## src/rtl/bram_arbiter.sv

```systemverilog
// bram_arbiter: shares one byte-wide, 1-cycle-latency block RAM port between a
// 32-bit word requester (sequenced as four little-endian byte beats) and an
// 8-bit byte requester, with round-robin resolution of simultaneous requests.
module bram_arbiter #(
  parameter int ADDR_WIDTH = 10
) (
  input  logic                  clk,
  input  logic                  rst,
  // word requester
  input  logic                  w_req,
  input  logic                  w_we,
  input  logic [ADDR_WIDTH-3:0] w_addr,
  input  logic [31:0]           w_wdata,
  input  logic [3:0]            w_be,
  output logic [31:0]           w_rdata,
  output logic                  w_ack,
  // byte requester
  input  logic                  b_req,
  input  logic                  b_we,
  input  logic [ADDR_WIDTH-1:0] b_addr,
  input  logic [7:0]            b_wdata,
  output logic [7:0]            b_rdata,
  output logic                  b_ack,
  // RAM port
  output logic [ADDR_WIDTH-1:0] mem_addr,
  output logic [7:0]            mem_din,
  output logic                  mem_wen,
  output logic                  mem_ren,
  input  logic [7:0]            mem_dout,
  output logic                  busy
);

  typedef enum logic [1:0] {
    S_IDLE = 2'd0,
    S_BEAT = 2'd1,
    S_LAST = 2'd2,
    S_ACK  = 2'd3
  } state_t;

  // Select byte lane k of a 32-bit little-endian word.
  function automatic logic [7:0] byte_lane(input logic [31:0] d, input logic [1:0] k);
    logic [7:0] r;
    case (k)
      2'd0:    r = d[7:0];
      2'd1:    r = d[15:8];
      2'd2:    r = d[23:16];
      2'd3:    r = d[31:24];
      default: r = 8'h00;
    endcase
    return r;
  endfunction

  // Return d with byte lane k replaced by b.
  function automatic logic [31:0] put_lane(input logic [31:0] d, input logic [1:0] k,
                                           input logic [7:0] b);
    logic [31:0] r;
    r = d;
    case (k)
      2'd0:    r[7:0]   = b;
      2'd1:    r[15:8]  = b;
      2'd2:    r[23:16] = b;
      2'd3:    r[31:24] = b;
      default: r = d;
    endcase
    return r;
  endfunction

  // Sequencer state
  state_t                state_q, state_d;
  logic [1:0]            beat_q, beat_d;
  logic                  last_byte_q, last_byte_d;   // 1: byte port granted most recently
  // Transaction latched at grant (byte transactions use lane 0 of the data)
  logic                  is_word_q, is_word_d;
  logic                  we_q, we_d;
  logic [ADDR_WIDTH-1:0] addr_q, addr_d;
  logic [31:0]           wdata_q, wdata_d;
  logic [3:0]            be_q, be_d;
  // Read capture pipeline: remembers which lane the previous cycle read
  logic                  rd_pend_q, rd_pend_d;
  logic [1:0]            rd_lane_q, rd_lane_d;
  logic [31:0]           rd_buf_q, rd_buf_d;
  // Registered outputs
  logic [31:0]           w_rdata_q, w_rdata_d;
  logic [7:0]            b_rdata_q, b_rdata_d;
  logic                  w_ack_q, w_ack_d;
  logic                  b_ack_q, b_ack_d;
  logic [ADDR_WIDTH-1:0] mem_addr_q, mem_addr_d;
  logic [7:0]            mem_din_q, mem_din_d;
  logic                  mem_wen_q, mem_wen_d;
  logic                  mem_ren_q, mem_ren_d;
  logic                  busy_q, busy_d;

  // Beat to be placed on the RAM bus in the next cycle
  logic                  iss_s;
  logic                  iss_word_s;
  logic                  iss_we_s;
  logic [ADDR_WIDTH-1:0] iss_addr_s;
  logic [31:0]           iss_wdata_s;
  logic [3:0]            iss_be_s;
  logic [1:0]            iss_beat_s;
  logic                  iss_en_s;
  logic                  pick_word_s;

  // Next-state, arbitration, beat issue and read-capture logic
  always_comb begin
    state_d     = state_q;
    beat_d      = beat_q;
    last_byte_d = last_byte_q;
    is_word_d   = is_word_q;
    we_d        = we_q;
    addr_d      = addr_q;
    wdata_d     = wdata_q;
    be_d        = be_q;
    w_rdata_d   = w_rdata_q;
    b_rdata_d   = b_rdata_q;
    w_ack_d     = 1'b0;
    b_ack_d     = 1'b0;
    mem_addr_d  = {ADDR_WIDTH{1'b0}};
    mem_din_d   = 8'h00;
    mem_wen_d   = 1'b0;
    mem_ren_d   = 1'b0;
    iss_s       = 1'b0;
    iss_word_s  = is_word_q;
    iss_we_s    = we_q;
    iss_addr_s  = addr_q;
    iss_wdata_s = wdata_q;
    iss_be_s    = be_q;
    iss_beat_s  = beat_q;
    iss_en_s    = 1'b0;
    pick_word_s = 1'b0;

    // The previous cycle's RAM read lands on mem_dout now
    rd_pend_d = mem_ren_q;
    rd_lane_d = beat_q;
    if (rd_pend_q) begin
      rd_buf_d = put_lane(rd_buf_q, rd_lane_q, mem_dout);
    end else begin
      rd_buf_d = rd_buf_q;
    end

    case (state_q)
      S_IDLE: begin
        if (w_req || b_req) begin
          // On a tie the port that did not win last time goes first
          if (w_req && b_req) begin
            pick_word_s = last_byte_q;
          end else begin
            pick_word_s = w_req;
          end
          last_byte_d = ~pick_word_s;
          is_word_d   = pick_word_s;
          beat_d      = 2'd0;
          state_d     = S_BEAT;
          if (pick_word_s) begin
            we_d    = w_we;
            addr_d  = {w_addr, 2'b00};
            wdata_d = w_wdata;
            be_d    = w_be;
          end else begin
            we_d    = b_we;
            addr_d  = b_addr;
            wdata_d = {24'h000000, b_wdata};
            be_d    = 4'b0001;
          end
          iss_s       = 1'b1;
          iss_word_s  = is_word_d;
          iss_we_s    = we_d;
          iss_addr_s  = addr_d;
          iss_wdata_s = wdata_d;
          iss_be_s    = be_d;
          iss_beat_s  = 2'd0;
        end else begin
          state_d = S_IDLE;
        end
      end
      S_BEAT: begin
        if (is_word_q && (beat_q != 2'd3)) begin
          beat_d     = beat_q + 2'd1;
          iss_s      = 1'b1;
          iss_beat_s = beat_d;
        end else begin
          state_d = S_LAST;
        end
      end
      S_LAST: begin
        // Final read byte is on mem_dout now; publish the assembled result
        if (!we_q) begin
          if (is_word_q) begin
            w_rdata_d = rd_buf_d;
          end else begin
            b_rdata_d = mem_dout;
          end
        end else begin
          w_rdata_d = w_rdata_q;
        end
        w_ack_d = is_word_q;
        b_ack_d = ~is_word_q;
        state_d = S_ACK;
      end
      S_ACK: begin
        state_d = S_IDLE;
      end
      default: begin
        state_d = S_IDLE;
      end
    endcase

    // Drive the RAM bus for the issued beat; an idle bus carries zeros
    if (iss_s) begin
      if (iss_word_s) begin
        mem_addr_d = {iss_addr_s[ADDR_WIDTH-1:2], iss_beat_s};
        mem_din_d  = byte_lane(iss_wdata_s, iss_beat_s);
        iss_en_s   = iss_be_s[iss_beat_s];
      end else begin
        mem_addr_d = iss_addr_s;
        mem_din_d  = iss_wdata_s[7:0];
        iss_en_s   = 1'b1;
      end
      if (iss_we_s) begin
        mem_wen_d = iss_en_s;
        mem_ren_d = 1'b0;
      end else begin
        mem_wen_d = 1'b0;
        mem_ren_d = 1'b1;
      end
      if (!(mem_wen_d || mem_ren_d)) begin
        mem_addr_d = {ADDR_WIDTH{1'b0}};
        mem_din_d  = 8'h00;
      end else begin
        mem_din_d  = mem_din_d;
      end
    end else begin
      mem_addr_d = {ADDR_WIDTH{1'b0}};
      mem_din_d  = 8'h00;
    end

    busy_d = (state_d != S_IDLE);
  end

  // State and output registers with synchronous reset
  always_ff @(posedge clk) begin
    if (rst) begin
      state_q     <= S_IDLE;
      beat_q      <= 2'd0;
      last_byte_q <= 1'b1;
      is_word_q   <= 1'b0;
      we_q        <= 1'b0;
      addr_q      <= {ADDR_WIDTH{1'b0}};
      wdata_q     <= 32'h00000000;
      be_q        <= 4'b0000;
      rd_pend_q   <= 1'b0;
      rd_lane_q   <= 2'd0;
      rd_buf_q    <= 32'h00000000;
      w_rdata_q   <= 32'h00000000;
      b_rdata_q   <= 8'h00;
      w_ack_q     <= 1'b0;
      b_ack_q     <= 1'b0;
      mem_addr_q  <= {ADDR_WIDTH{1'b0}};
      mem_din_q   <= 8'h00;
      mem_wen_q   <= 1'b0;
      mem_ren_q   <= 1'b0;
      busy_q      <= 1'b0;
    end else begin
      state_q     <= state_d;
      beat_q      <= beat_d;
      last_byte_q <= last_byte_d;
      is_word_q   <= is_word_d;
      we_q        <= we_d;
      addr_q      <= addr_d;
      wdata_q     <= wdata_d;
      be_q        <= be_d;
      rd_pend_q   <= rd_pend_d;
      rd_lane_q   <= rd_lane_d;
      rd_buf_q    <= rd_buf_d;
      w_rdata_q   <= w_rdata_d;
      b_rdata_q   <= b_rdata_d;
      w_ack_q     <= w_ack_d;
      b_ack_q     <= b_ack_d;
      mem_addr_q  <= mem_addr_d;
      mem_din_q   <= mem_din_d;
      mem_wen_q   <= mem_wen_d;
      mem_ren_q   <= mem_ren_d;
      busy_q      <= busy_d;
    end
  end

  assign w_rdata  = w_rdata_q;
  assign b_rdata  = b_rdata_q;
  assign w_ack    = w_ack_q;
  assign b_ack    = b_ack_q;
  assign mem_addr = mem_addr_q;
  assign mem_din  = mem_din_q;
  assign mem_wen  = mem_wen_q;
  assign mem_ren  = mem_ren_q;
  assign busy     = busy_q;

endmodule

```

## config.mk

```make
export PLATFORM = asap7
export DESIGN_NAME = bram_arbiter
export DESIGN_NICKNAME = d
export VERILOG_FILES = /design/src/rtl/bram_arbiter.sv
export SDC_FILE = /design/constraint.sdc
export NUM_CORES = 1
export LEC_CHECK = 0
export BUFFER_PORTS_ARGS = -buffer_cell BUFx2_ASAP7_75t_R
export CAP_MARGIN = 20
export CORE_UTILIZATION = 50
export CORNER = WC
export DETAILED_ROUTE_END_ITERATION = 10
export HOLD_SLACK_MARGIN = 10.0
export PLACE_DENSITY = 0.74
export SLEW_MARGIN = 40
export SYNTH_ARGS = -nofsm -noshare
export SYNTH_HDL_FRONTEND = slang
export SYNTH_SLANG_ARGS = --single-unit
```

## constraint.sdc

```tcl
# times in ps, capacitances in fF
create_clock -name clk -period 536 [get_ports clk]
set_input_delay 26.8 -clock clk [delete_from_list [all_inputs] [get_ports clk]]
set_output_delay 26.8 -clock clk [all_outputs]
set_load 1 [all_outputs]
```

## Word level (Yosys, flattened, before mapping)

Cells that the tools add are included.

| storage, ports and cells | value |
|---|---|
| register bits after elaboration | 151 |

| cells by class | value |
|---|---|
| equal/unequal tests | 10 |
| $lt $le $gt $ge | 1 |
| bitwise logic cells | 6 |
| $add $sub $neg | 1 |
| reduce and logical (&&, ||, !) cells | 14 |
| mux-type cells | 41 |

Operators with widths:

| kind | number |
|---|---|
| 32-bit 2-to-1 mux | 4 |
| 8-bit 2-to-1 mux | 5 |
| 8-bit case mux with 4 select lines | 1 |
| 10-bit 2-to-1 mux | 3 |
| 1-bit 2-to-1 mux | 17 |
| 2-bit == test (second input constant) | 6 |
| 4-bit 2-to-1 mux | 3 |
| 2-bit 2-to-1 mux | 4 |
| 2-bit case mux with 4 select lines | 1 |
| 2-bit by 1-bit == test with 1-bit output (second input constant) | 3 |
| 2-bit zero test | 3 |
| 1-bit inverter | 6 |
| 3-bit AND reduction | 2 |
| 2-bit case mux with 2 select lines | 1 |
| 2-bit OR reduction | 2 |
| 2-bit by 3-bit < comparator with 1-bit output (second input constant) | 1 |
| 3-bit OR reduction | 1 |
| 2-bit by 1-bit adder with 2-bit output (second input constant) | 1 |
| 1-bit binary-select mux with 2-bit select | 1 |
| 1-bit logical AND | 2 |
| 1-bit logical OR | 2 |
| 2-bit != test (second input constant) | 1 |
| 1-bit case mux with 2 select lines | 1 |
| 2-bit AND reduction | 1 |
| 2-bit nonzero test | 1 |

## Longest topological paths before layout

Gate-level depths: netlist of run 1.

| depth | value |
|---|---|
| depth in word-level cells | 15 |
| gate-level depth with buffers | 10 |

## Worst setup path before layout of run 1

OpenSTA, ideal clock, no wires.

| timing path | value |
|---|---|
| path kind | reg-to-reg |
| from | register state_q[1] |
| to | register mem_addr_q[8], in the netlist mem_addr[8] |
| setup time | 26.8 ps |
| cell stages (with the launch flop) | 10 |
| data arrival time | 472.7 ps |
| data required time | 509.2 ps |
| path slack | 36.4 ps |
| path through | DFFHQNx1 -> BUFx6f -> INVx3 -> OR5x1 -> AOI211x1 -> AO211x2 -> OA31x2 -> BUFx6f -> OA211x2 -> BUFx6f |

| between the ends | value |
|---|---|
| cells in the longest elaborated chain, start to end | 10 |
| elaborated cells between the ends (all ways) | 19 |

RTL lines:

| element | line | text |
|---|---|---|
| start: declaration | 69 | `state_t state_q, state_d;` |
| start signal: assignment | 264 | `state_q <= state_d;` |
| 2-bit by 1-bit == test with 1-bit output / 2-bit zero test (equally long branches) | 141 | `case (state_q)` |
| 2-bit case mux with 2 select lines / 4-bit 2-to-1 mux (equally long branches) | n/a |  |
| 1-bit binary-select mux with 2-bit select | 213 | `iss_en_s = iss_be_s[iss_beat_s];` |
| 1-bit 2-to-1 mux (not written as such) | 213 |  |
| 1-bit 2-to-1 mux | 210 | `if (iss_word_s) begin` |
| 1-bit 2-to-1 mux | 219 | `if (iss_we_s) begin` |
| 1-bit 2-to-1 mux | 209 | `if (iss_s) begin` |
| 1-bit logical OR | 226 | `if (!(mem_wen_d \|\| mem_ren_d)) begin` |
| 1-bit inverter (no source line) | n/a |  |
| 3-bit OR reduction (no source line) | n/a |  |
| end signal: assignment | 258 | `mem_addr_q <= {ADDR_WIDTH{1'b0}};` |
| end signal: assignment | 279 | `mem_addr_q <= mem_addr_d;` |
| end: declaration | 87 | `logic [ADDR_WIDTH-1:0] mem_addr_q, mem_addr_d;` |

Parallel ways exist; a longest one is shown, timed or not. The select of a mux whose other input is x is not followed.
A chain may end at the register's enable or synchronous reset.

## Worst setup path in the final report of run 1

| timing path | value |
|---|---|
| from | register state_q[0] |
| to | register mem_addr_q[0], in the netlist mem_addr[0] |

The elaborated chain is that of the path after synthesis.

==> results of run 1 <==
==> synthesized netlist by cell type (all sizes together) <==
master | n | area share
AND2 | 70 | 0.060
AND3 | 26 | 0.022
AND4 | 17 | 0.017
AND5 | 1 | 0.0011
AO21 | 72 | 0.062
AO211 | 2 | 0.0046
AO22 | 24 | 0.031
AO31 | 2 | 0.0046
AO32 | 1 | 0.0011
AOI21 | 3 | 0.0034
AOI211 | 1 | 0.0017
AOI22 | 3 | 0.0043
BUF | 125 | 0.094
DFFHQN | 151 | 0.43
INV | 110 | 0.047
NAND2 | 49 | 0.042
NOR2 | 20 | 0.017
OA21 | 39 | 0.039
OA211 | 69 | 0.079
OA22 | 1 | 0.0014
OA31 | 4 | 0.0086
OAI21 | 3 | 0.0034
OR2 | 12 | 0.010
OR3 | 10 | 0.0086
OR4 | 5 | 0.0050
OR5 | 1 | 0.0011
==> per-stage QoR <==
stage	worst slack [ps]	power [W]
after global routing	16.6	0.000824
after floorplan	36.4	0.000486
after detailed placement	39.3	0.000502
after CTS	37.8	0.000803
after global placement	43.4	0.000501
final	34.6	0.000803
==> report_power, final <==
part / leakage [nW] / total [W] / switching (W) / internal [W]
combinational: 1160 / 0.000188 / 0.0000912 / 0.0000952
sequential: 395 / 0.000322 / 0.0000106 / 0.000311
clock: 134 / 0.000293 / 0.000102 / 0.000191
total: 1690 / 0.000803 / 0.000203 / 0.000598
==> worst max-delay path: stages, from the launching register on <==
cell	delay, ps
DFFHQNx1	113
OA211x2	83
BUFx3	55
AOI211x1	40
AO211x2	56
OA31x2	75
OA211x2	55
==> cells by family (layout without fill, tap and decap cells) <==
group,after synthesis,count (layout),share of synthesized area
AND/OR/NAND/NOR,211,211,0.184
flip-flops,151,151,0.431
AO/OA/AOI/OAI,224,224,0.243
buffers and inverters,235,433,0.142
==> final cells by class <==
class | instances | area, µm² | area share
Tap cell | 104 | 3.03 | 0.0245
Clock inverter | 5 | 0.437 | 0.00353
Clock buffer | 27 | 6.05 | 0.0489
Inverter | 110 | 4.88 | 0.0395
Sequential cell | 151 | 44.0 | 0.356
Timing Repair Buffer | 291 | 21.6 | 0.175
Multi-Input combinational cell | 435 | 43.7 | 0.353
==> registers in the layout, indices dropped and copies added, names as in the netlist <==
| register | cells |
|---|---|
| be_q | 4 |
| w_rdata | 32 |
| w_ack | 1 |
| rd_pend_q | 1 |
| last_byte_q | 1 |
| state_q | 2 |
| beat_q | 2 |
| b_rdata | 8 |
| b_ack | 1 |
| mem_din | 8 |
| we_q | 1 |
| busy | 1 |
| rd_buf_q | 32 |
| is_word_q | 1 |
| mem_wen | 1 |
| mem_ren | 1 |
| addr_q | 10 |
| mem_addr | 10 |
| rd_lane_q | 2 |
| wdata_q | 32 |
==> worst max-delay path by stage <==
stage / end / depth (start not counted) / slack, ps
after floorplan: mem_addr[8] / 9 / 36
after global placement: mem_addr[6] / 6 / 43
after detailed placement: mem_addr[0] / 6 / 39
after CTS: mem_addr[0] / 6 / 38
after global routing: mem_addr[0] / 6 / 17
final: mem_addr[0] / 6 / 35
==> metal layers <==
metal	global-route usage	wire length [µm]	vias up
M2	0.211	766	3961
M4	0.0276	200	107
M3	0.189	984	421
M5	0.0369	112	0
M7	0	0	-
M6	0	0	0
M1	-	-	3027
==> reports/metrics.yaml, run 1 <==
worst_setup_path:
  r2r-end: "mem_addr[0]"
  crit_arrival_ps: 602
  startpoint_type: "flop"
  reg2reg_slack_ps: 35
  required_ps: 636
  cp-end-kind: "flop"
  r2r_start: "state_q[0]"
  crit_start: "state_q[0]"
  critPathMaxFanout: 23
  path_class: "reg2reg"
  r2r_cells: 6
clock_network:
  holdBufCountCts: 117
  root_buffer: "BUFx4"
  htree_levels: 4
  insertion_delay_ps: 124
  clk_pin_slew_ps: 23
  cts_resized: 0
  cts_made_buffers: 17
  cts_buffer_depth: 2
  cts_tree: "built"
  postCtsSetupBuffers: 0
  cts.sinks: 151
floorplan:
  num_rows: 52
  ios: 139
  die_w_um: 16.3
  core_area_um2: 200
  die_height_um: 16.3
  start_util: 0.511
  die_area_um2: 266
grt:
  grt_pass1_vias: 7016
  track_usage: 0.0950
  grt_pass1_wl_mm: 3.25
  grt_overflow: 0
  grt_max_degree: 56
timing:
  rsz0062_at_grt: "no"
  max_slew_margin: 0.489
  timing.final.crit_period_ps: 501
  slew_violations: 0
  setup_viol: 0
  tightest_slew_ps: 164
  fmax_mhz: 1990
  setup_tns_ps: 0
  finClkSkew_ps: 7.87
  hold_ws_ps: 14.3
  min_period_over_period: 0.935
  finalHoldViolations: 0
final_layout:
  drive_above_1_share: 0.516
  fin_cells: 1123
  final_util: 0.618
  n_antenna_cell: 0
  fin_area_um2: 124
  syn2layout_area_growth_pct: 21.0
  num-fill-cells: 1007
  final_cell_mix: "BUFx2, DFFHQNx1, INVx1"
  fin_nets: 1082
  final_common_cell: "BUFx2"
worst_hold_path:
  hold_path.startpoint: "b_addr[9]"
  min_path_type: "in2reg"
  min_to: "addr_q[9]"
  whs_path_depth: 4
yosys:
  yosysUniqueCellTypes: 30
  syn_area_per_cell_um2: 0.125
  synth_seq_area_share: 0.431
  syn_area_um2: 102
  ys_warn_count: 1
  synth_nets: 897
  yosys_register_bits: 151
  synthCells: 821
run_status:
  run_status: "complete, no violations"
placement:
  io_buffers: 138
  gp_congestion: 0.541
  post_dp_cell_area_um2: 108
  detailed_place_hpwl_mm: 1.39
  dp_cells: 967
route:
  drtIter0Drc: 182
  drtPass1Iterations: 4
  drc: 0
  wl_per_cell_um: 1.84
  ant_nets: 0
  viasPerCell: 6.69
  totalWireLength_mm: 2.06
  vias: 7516
power_and_ir_drop:
  ir_drop_mv: 2.43
  power_density_mw_per_mm2: 6490
  p_leak_nw: 1690
job:
  maxCapViolCount: 0
Power figures use the tool's default switching activity.
==> run 2: changes to the inputs <==
--- a/config.mk
+++ b/config.mk
@@ -7,11 +7,10 @@
 export LEC_CHECK = 0
 export BUFFER_PORTS_ARGS = -buffer_cell BUFx2_ASAP7_75t_R
 export CAP_MARGIN = 20
-export CORE_UTILIZATION = 50
+export CORE_UTILIZATION = 35
 export CORNER = WC
 export DETAILED_ROUTE_END_ITERATION = 10
 export HOLD_SLACK_MARGIN = 10.0
-export PLACE_DENSITY = 0.74
 export SLEW_MARGIN = 40
 export SYNTH_ARGS = -nofsm -noshare
 export SYNTH_HDL_FRONTEND = slang
==> reports/metrics.yaml, run 2 (same netlist as run 1, synthesis figures left out) <==
run_status:
  run_status: "complete, no violations"
timing:
  timing.final.crit_period_ps: 493
  rsz0062_at_grt: "no"
  fmax_mhz: 2030
  tightest_slew_ps: 158
  setup_viol: 0
  max_slew_margin: 0.507
  slew_violations: 0
  hold_ws_ps: 13.1
  setup_tns_ps: 0
  min_period_over_period: 0.919
  finalHoldViolations: 0
  finClkSkew_ps: 8.35
final_layout:
  fin_nets: 1087
  drive_above_1_share: 0.519
  syn2layout_area_growth_pct: 21.0
  final_cell_mix: "BUFx2, DFFHQNx1, INVx1"
  final_common_cell: "BUFx2"
  fin_area_um2: 124
  fin_cells: 1150
  n_antenna_cell: 0
  num-fill-cells: 1462
worst_hold_path:
  whs_path_depth: 4
  hold_path.startpoint: "b_req"
  min_to: "is_word_q"
  min_path_type: "in2reg"
worst_setup_path:
  critPathMaxFanout: 43
  r2r_start: "state_q[1]"
  crit_arrival_ps: 606
  slowest_delay_ps: 104
  r2r-end: "mem_din[7]"
  startpoint_type: "flop"
  cpMaxStageDelayCell: "DFFHQNx1"
  path_class: "reg2reg"
  r2r_cells: 7
  required_ps: 649
  reg2reg_slack_ps: 43
  cp-end-kind: "flop"
  crit_chain: "AND2x2 > OAI21x1 > BUFx5 > AOI22x1 > AOI21x1 > OR4x1 > OA211x2"
power_and_ir_drop:
  ir_drop_mv: 2.06
  power_w: 0.000761
  p_leak_nw: 1660
  power_density_mw_per_mm2: 6150
route:
  viasPerCell: 6.49
  ant_nets: 0
  drtPass1Iterations: 3
  totalWireLength_mm: 2.18
  wl_per_cell_um: 1.89
  drc: 0
  vias: 7460
  drtIter0Drc: 174
clock_network:
  clk_pin_slew_ps: 24
  root_buffer: "BUFx4"
  cts_tree: "built"
  postCtsSetupBuffers: 0
  cts.sinks: 151
  insertion_delay_ps: 124
  cts_buffer_depth: 2
  htree_levels: 4
  cts_made_buffers: 17
grt:
  grt_pass1_wl_mm: 3.43
  track_usage: 0.0734
  grt_pass1_vias: 7038
  grt_max_degree: 44
  grt_overflow: 0
placement:
  dp_cells: 991
  post_dp_cell_area_um2: 109
  io_buffers: 138
  detailed_place_hpwl_mm: 1.51
  gp_congestion: 0.541
floorplan:
  core_area_um2: 290
  ios: 139
  die_height_um: 19.1
  start_util: 0.352
  die_area_um2: 364
  die_w_um: 19.1
  num_rows: 63
job:
  maxCapViolCount: 0
-- run 2: critical path, delay by kind of cell (launching register included) --
kind	cells	cell delay, ps
AO/OA/AOI/OAI	4	178
flip-flops	1	104
AND/OR/NAND/NOR	2	102
buffers and inverters	1	87
-- run 2: where the power goes --
part	total (W)	internal, W	leakage, nW	switching [W]
sequential	0.000322	0.000311	395	0.0000100
clock	0.000251	0.000143	108	0.000108
combinational	0.000189	0.0000957	1160	0.0000921
total	0.000761	0.000549	1660	0.000210
-- run 2: through the flow --
stage / worst slack, ps / utilization
5_1_grt: 32.3 / 0.426
2_1_floorplan: 36.4 / -
3_3_place_gp: 60.6 / 0.372
6_report: 43.3 / 0.426
3_5_place_dp: 53.8 / 0.375
4_1_cts: 52.4 / 0.425
-- run 2: worst max-delay path by stage --
stage | start | to | slack (ps) | cells past startpoint
after global routing | state_q[1] | mem_din[3] | 32 | 7
final | state_q[1] | mem_din[7] | 43 | 7
after global placement | state_q[0] | mem_addr[3] | 61 | 6
after floorplan | state_q[1] | mem_addr[8] | 36 | 9
after detailed placement | state_q[1] | mem_din[7] | 54 | 7
after CTS | state_q[1] | mem_din[7] | 52 | 7
-- run 2: layout make-up --
type,instances,area (µm²),area share
clock buffers,22,4.40,0.0356
clock inverters,10,1.20,0.00966
inverters,110,4.88,0.0395
multi-input cells,435,43.7,0.353
flip-flops and latches,151,44.0,0.356
well taps,126,3.67,0.0297
repair buffers,296,21.9,0.177
-- run 2: what timing repair did --
action,CTS,global route
resized for setup,0,0
endpoints found under the hold margin,125,4
hold buffers,123,4
-- run 2: layer usage --
layer	routed length, µm	GRT usage
M7	0	0
M6	0	0
M5	78	0.0210
M4	161	0.0227
M3	1060	0.149
M2	873	0.165
==> run 3: changes to the inputs <==
==> constraint.sdc (replaced) <==
# times in ps, capacitances in fF
create_clock -name clk -period 521 [get_ports clk]
set_input_delay 26.05 -clock clk [delete_from_list [all_inputs] [get_ports clk]]
set_output_delay 26.05 -clock clk [all_outputs]
set_load 1 [all_outputs]
==> reports/metrics.yaml, run 3 (same netlist as run 1, synthesis figures left out) <==
run_status:
  run_status: "complete, no violations"
floorplan:
  start_util: 0.352
  ios: 139
  die_height_um: 19.1
  die_w_um: 19.1
  num_rows: 63
  core_area_um2: 290
  die_area_um2: 364
route:
  drc: 0
  drtIter0Drc: 166
  totalWireLength_mm: 2.16
  wl_m3_mm: 1.05
  vias: 7506
  wl_m4_um: 150
  drtPass1Iterations: 4
  ant_nets: 0
  wl_m2_um: 873
  wl_per_cell_um: 1.88
  viasPerCell: 6.53
final_layout:
  fin_nets: 1088
  final_cell_mix: "BUFx2, DFFHQNx1, INVx1"
  final_util: 0.433
  n_antenna_cell: 0
  drive_above_1_share: 0.520
  final_common_cell: "BUFx2"
  num-fill-cells: 1442
  syn2layout_area_growth_pct: 22.8
timing:
  min_period_over_period: 0.961
  finClkSkew_ps: 9.17
  final.setup.worst_slack_ps: 20.4
  setup_tns_ps: 0
  slew_violations: 0
  max_slew_margin: 0.540
  rsz0062_at_grt: "no"
  tightest_slew_ps: 147
  finalHoldViolations: 0
  fmax_mhz: 2000
  timing.final.crit_period_ps: 501
  setup_viol: 0
worst_setup_path:
  required_ps: 623
  critPathMaxFanout: 23
  critical_path.most_common_cell: "OA211x2"
  startpoint_type: "flop"
  crit_chain: "OA211x2 > BUFx3 > AOI211x1 > AO211x2 > OA31x2 > OA211x2"
  crit_family: "compound AO/OA/AOI/OAI gates"
  path_class: "reg2reg"
  cp-end-kind: "flop"
  worstPathBufferInverterCount: 1
  r2r_cells: 6
  r2r-end: "mem_addr[0]"
  cpMaxStageDelayCell: "DFFHQNx1"
  crit_arrival_ps: 602
  reg2reg_slack_ps: 20
  slowest_delay_ps: 113
  r2r_start: "state_q[0]"
clock_network:
  root_buffer: "BUFx4"
  htree_levels: 4
  cts_made_buffers: 17
  insertion_delay_ps: 127
  cts.sinks: 151
  cts_tree: "built"
  clk_pin_slew_ps: 25
  cts_buffer_depth: 2
worst_hold_path:
  min_to: "wdata_q[5]"
  hold_path.startpoint: "w_wdata[5]"
  min_path_type: "in2reg"
  whs_path_depth: 5
placement:
  gp_congestion: 0.528
  io_buffers: 138
  detailed_place_hpwl_mm: 1.48
  dp_slack_ps: 21.3
grt:
  grt_max_degree: 68
  track_usage: 0.0731
  grt_pass1_wl_mm: 3.41
  grt_overflow: 0
  grt_pass1_vias: 7082
power_and_ir_drop:
  ir_drop_mv: 2.20
  power_density_mw_per_mm2: 6650
  p_leak_nw: 1700
job:
  maxCapViolCount: 0
[run 3: worst max-delay path by stage]
stage	startpoint	to	slack, ps	depth (start not counted)
floorplan	state_q[1]	mem_addr[8]	21	9
global placement	is_word_q	mem_din[5]	29	7
detailed placement	is_word_q	mem_din[4]	21	7
CTS	is_word_q	mem_din[7]	15	7
global route	is_word_q	mem_din[4]	1	7
finish	state_q[0]	mem_addr[0]	20	6
[run 3: layer usage]
layer  GRT usage  share of wire
M2         0.161           0.40
M3         0.148           0.49
M4        0.0233          0.069
M5        0.0238          0.041
M6             0              0
M7             0              0
[run 3: final cells by class]
cell class	count	area [µm²]	area share
multi-input cells	435	43.7	0.348
well taps	126	3.67	0.0293
clock buffers	22	5.55	0.0442
clock inverters	9	1.66	0.0132
flip-flops and latches	151	44.0	0.351
repair buffers	297	22.1	0.176
inverters	110	4.88	0.0389
[run 3: worst reg2reg max path: stages, from the launching register on]
cell,delay [ps]
DFFHQNx1,113
OA211x2,83
BUFx3,55
AOI211x1,43
AO211x2,56
OA31x2,71
OA211x2,57
[run 3: power breakdown]
group	internal, W	switching, W
clock network	0.000191	0.000117
registers	0.000320	0.0000114
logic	0.0000998	0.0000936
total	0.000611	0.000222
[run 3: stage by stage]
| stage | power [W] | hold WS (ps) | cells | area (µm²) |
|---|---|---|---|---|
| 2_1_floorplan | 0.000500 | 36.2 | 821 | 102 |
| 3_5_place_dp | 0.000518 | 74.6 | 990 | 109 |
| 6_report | 0.000835 | 14.0 | 1150 | 126 |
| 5_1_grt | 0.000860 | 10.0 | 1150 | 126 |
| 3_3_place_gp | 0.000517 | 74.7 | 981 | 108 |
| 4_1_cts | 0.000839 | 10.0 | 1146 | 125 |
[run 3: what timing repair did]
action | 4_1_cts | 5_1_grt
endpoints found under the setup margin | 0 | 4
setup buffers | 0 | 0
hold buffers | 125 | 4
endpoints found under the hold margin | 128 | 5
gates resized for setup | 0 | 1
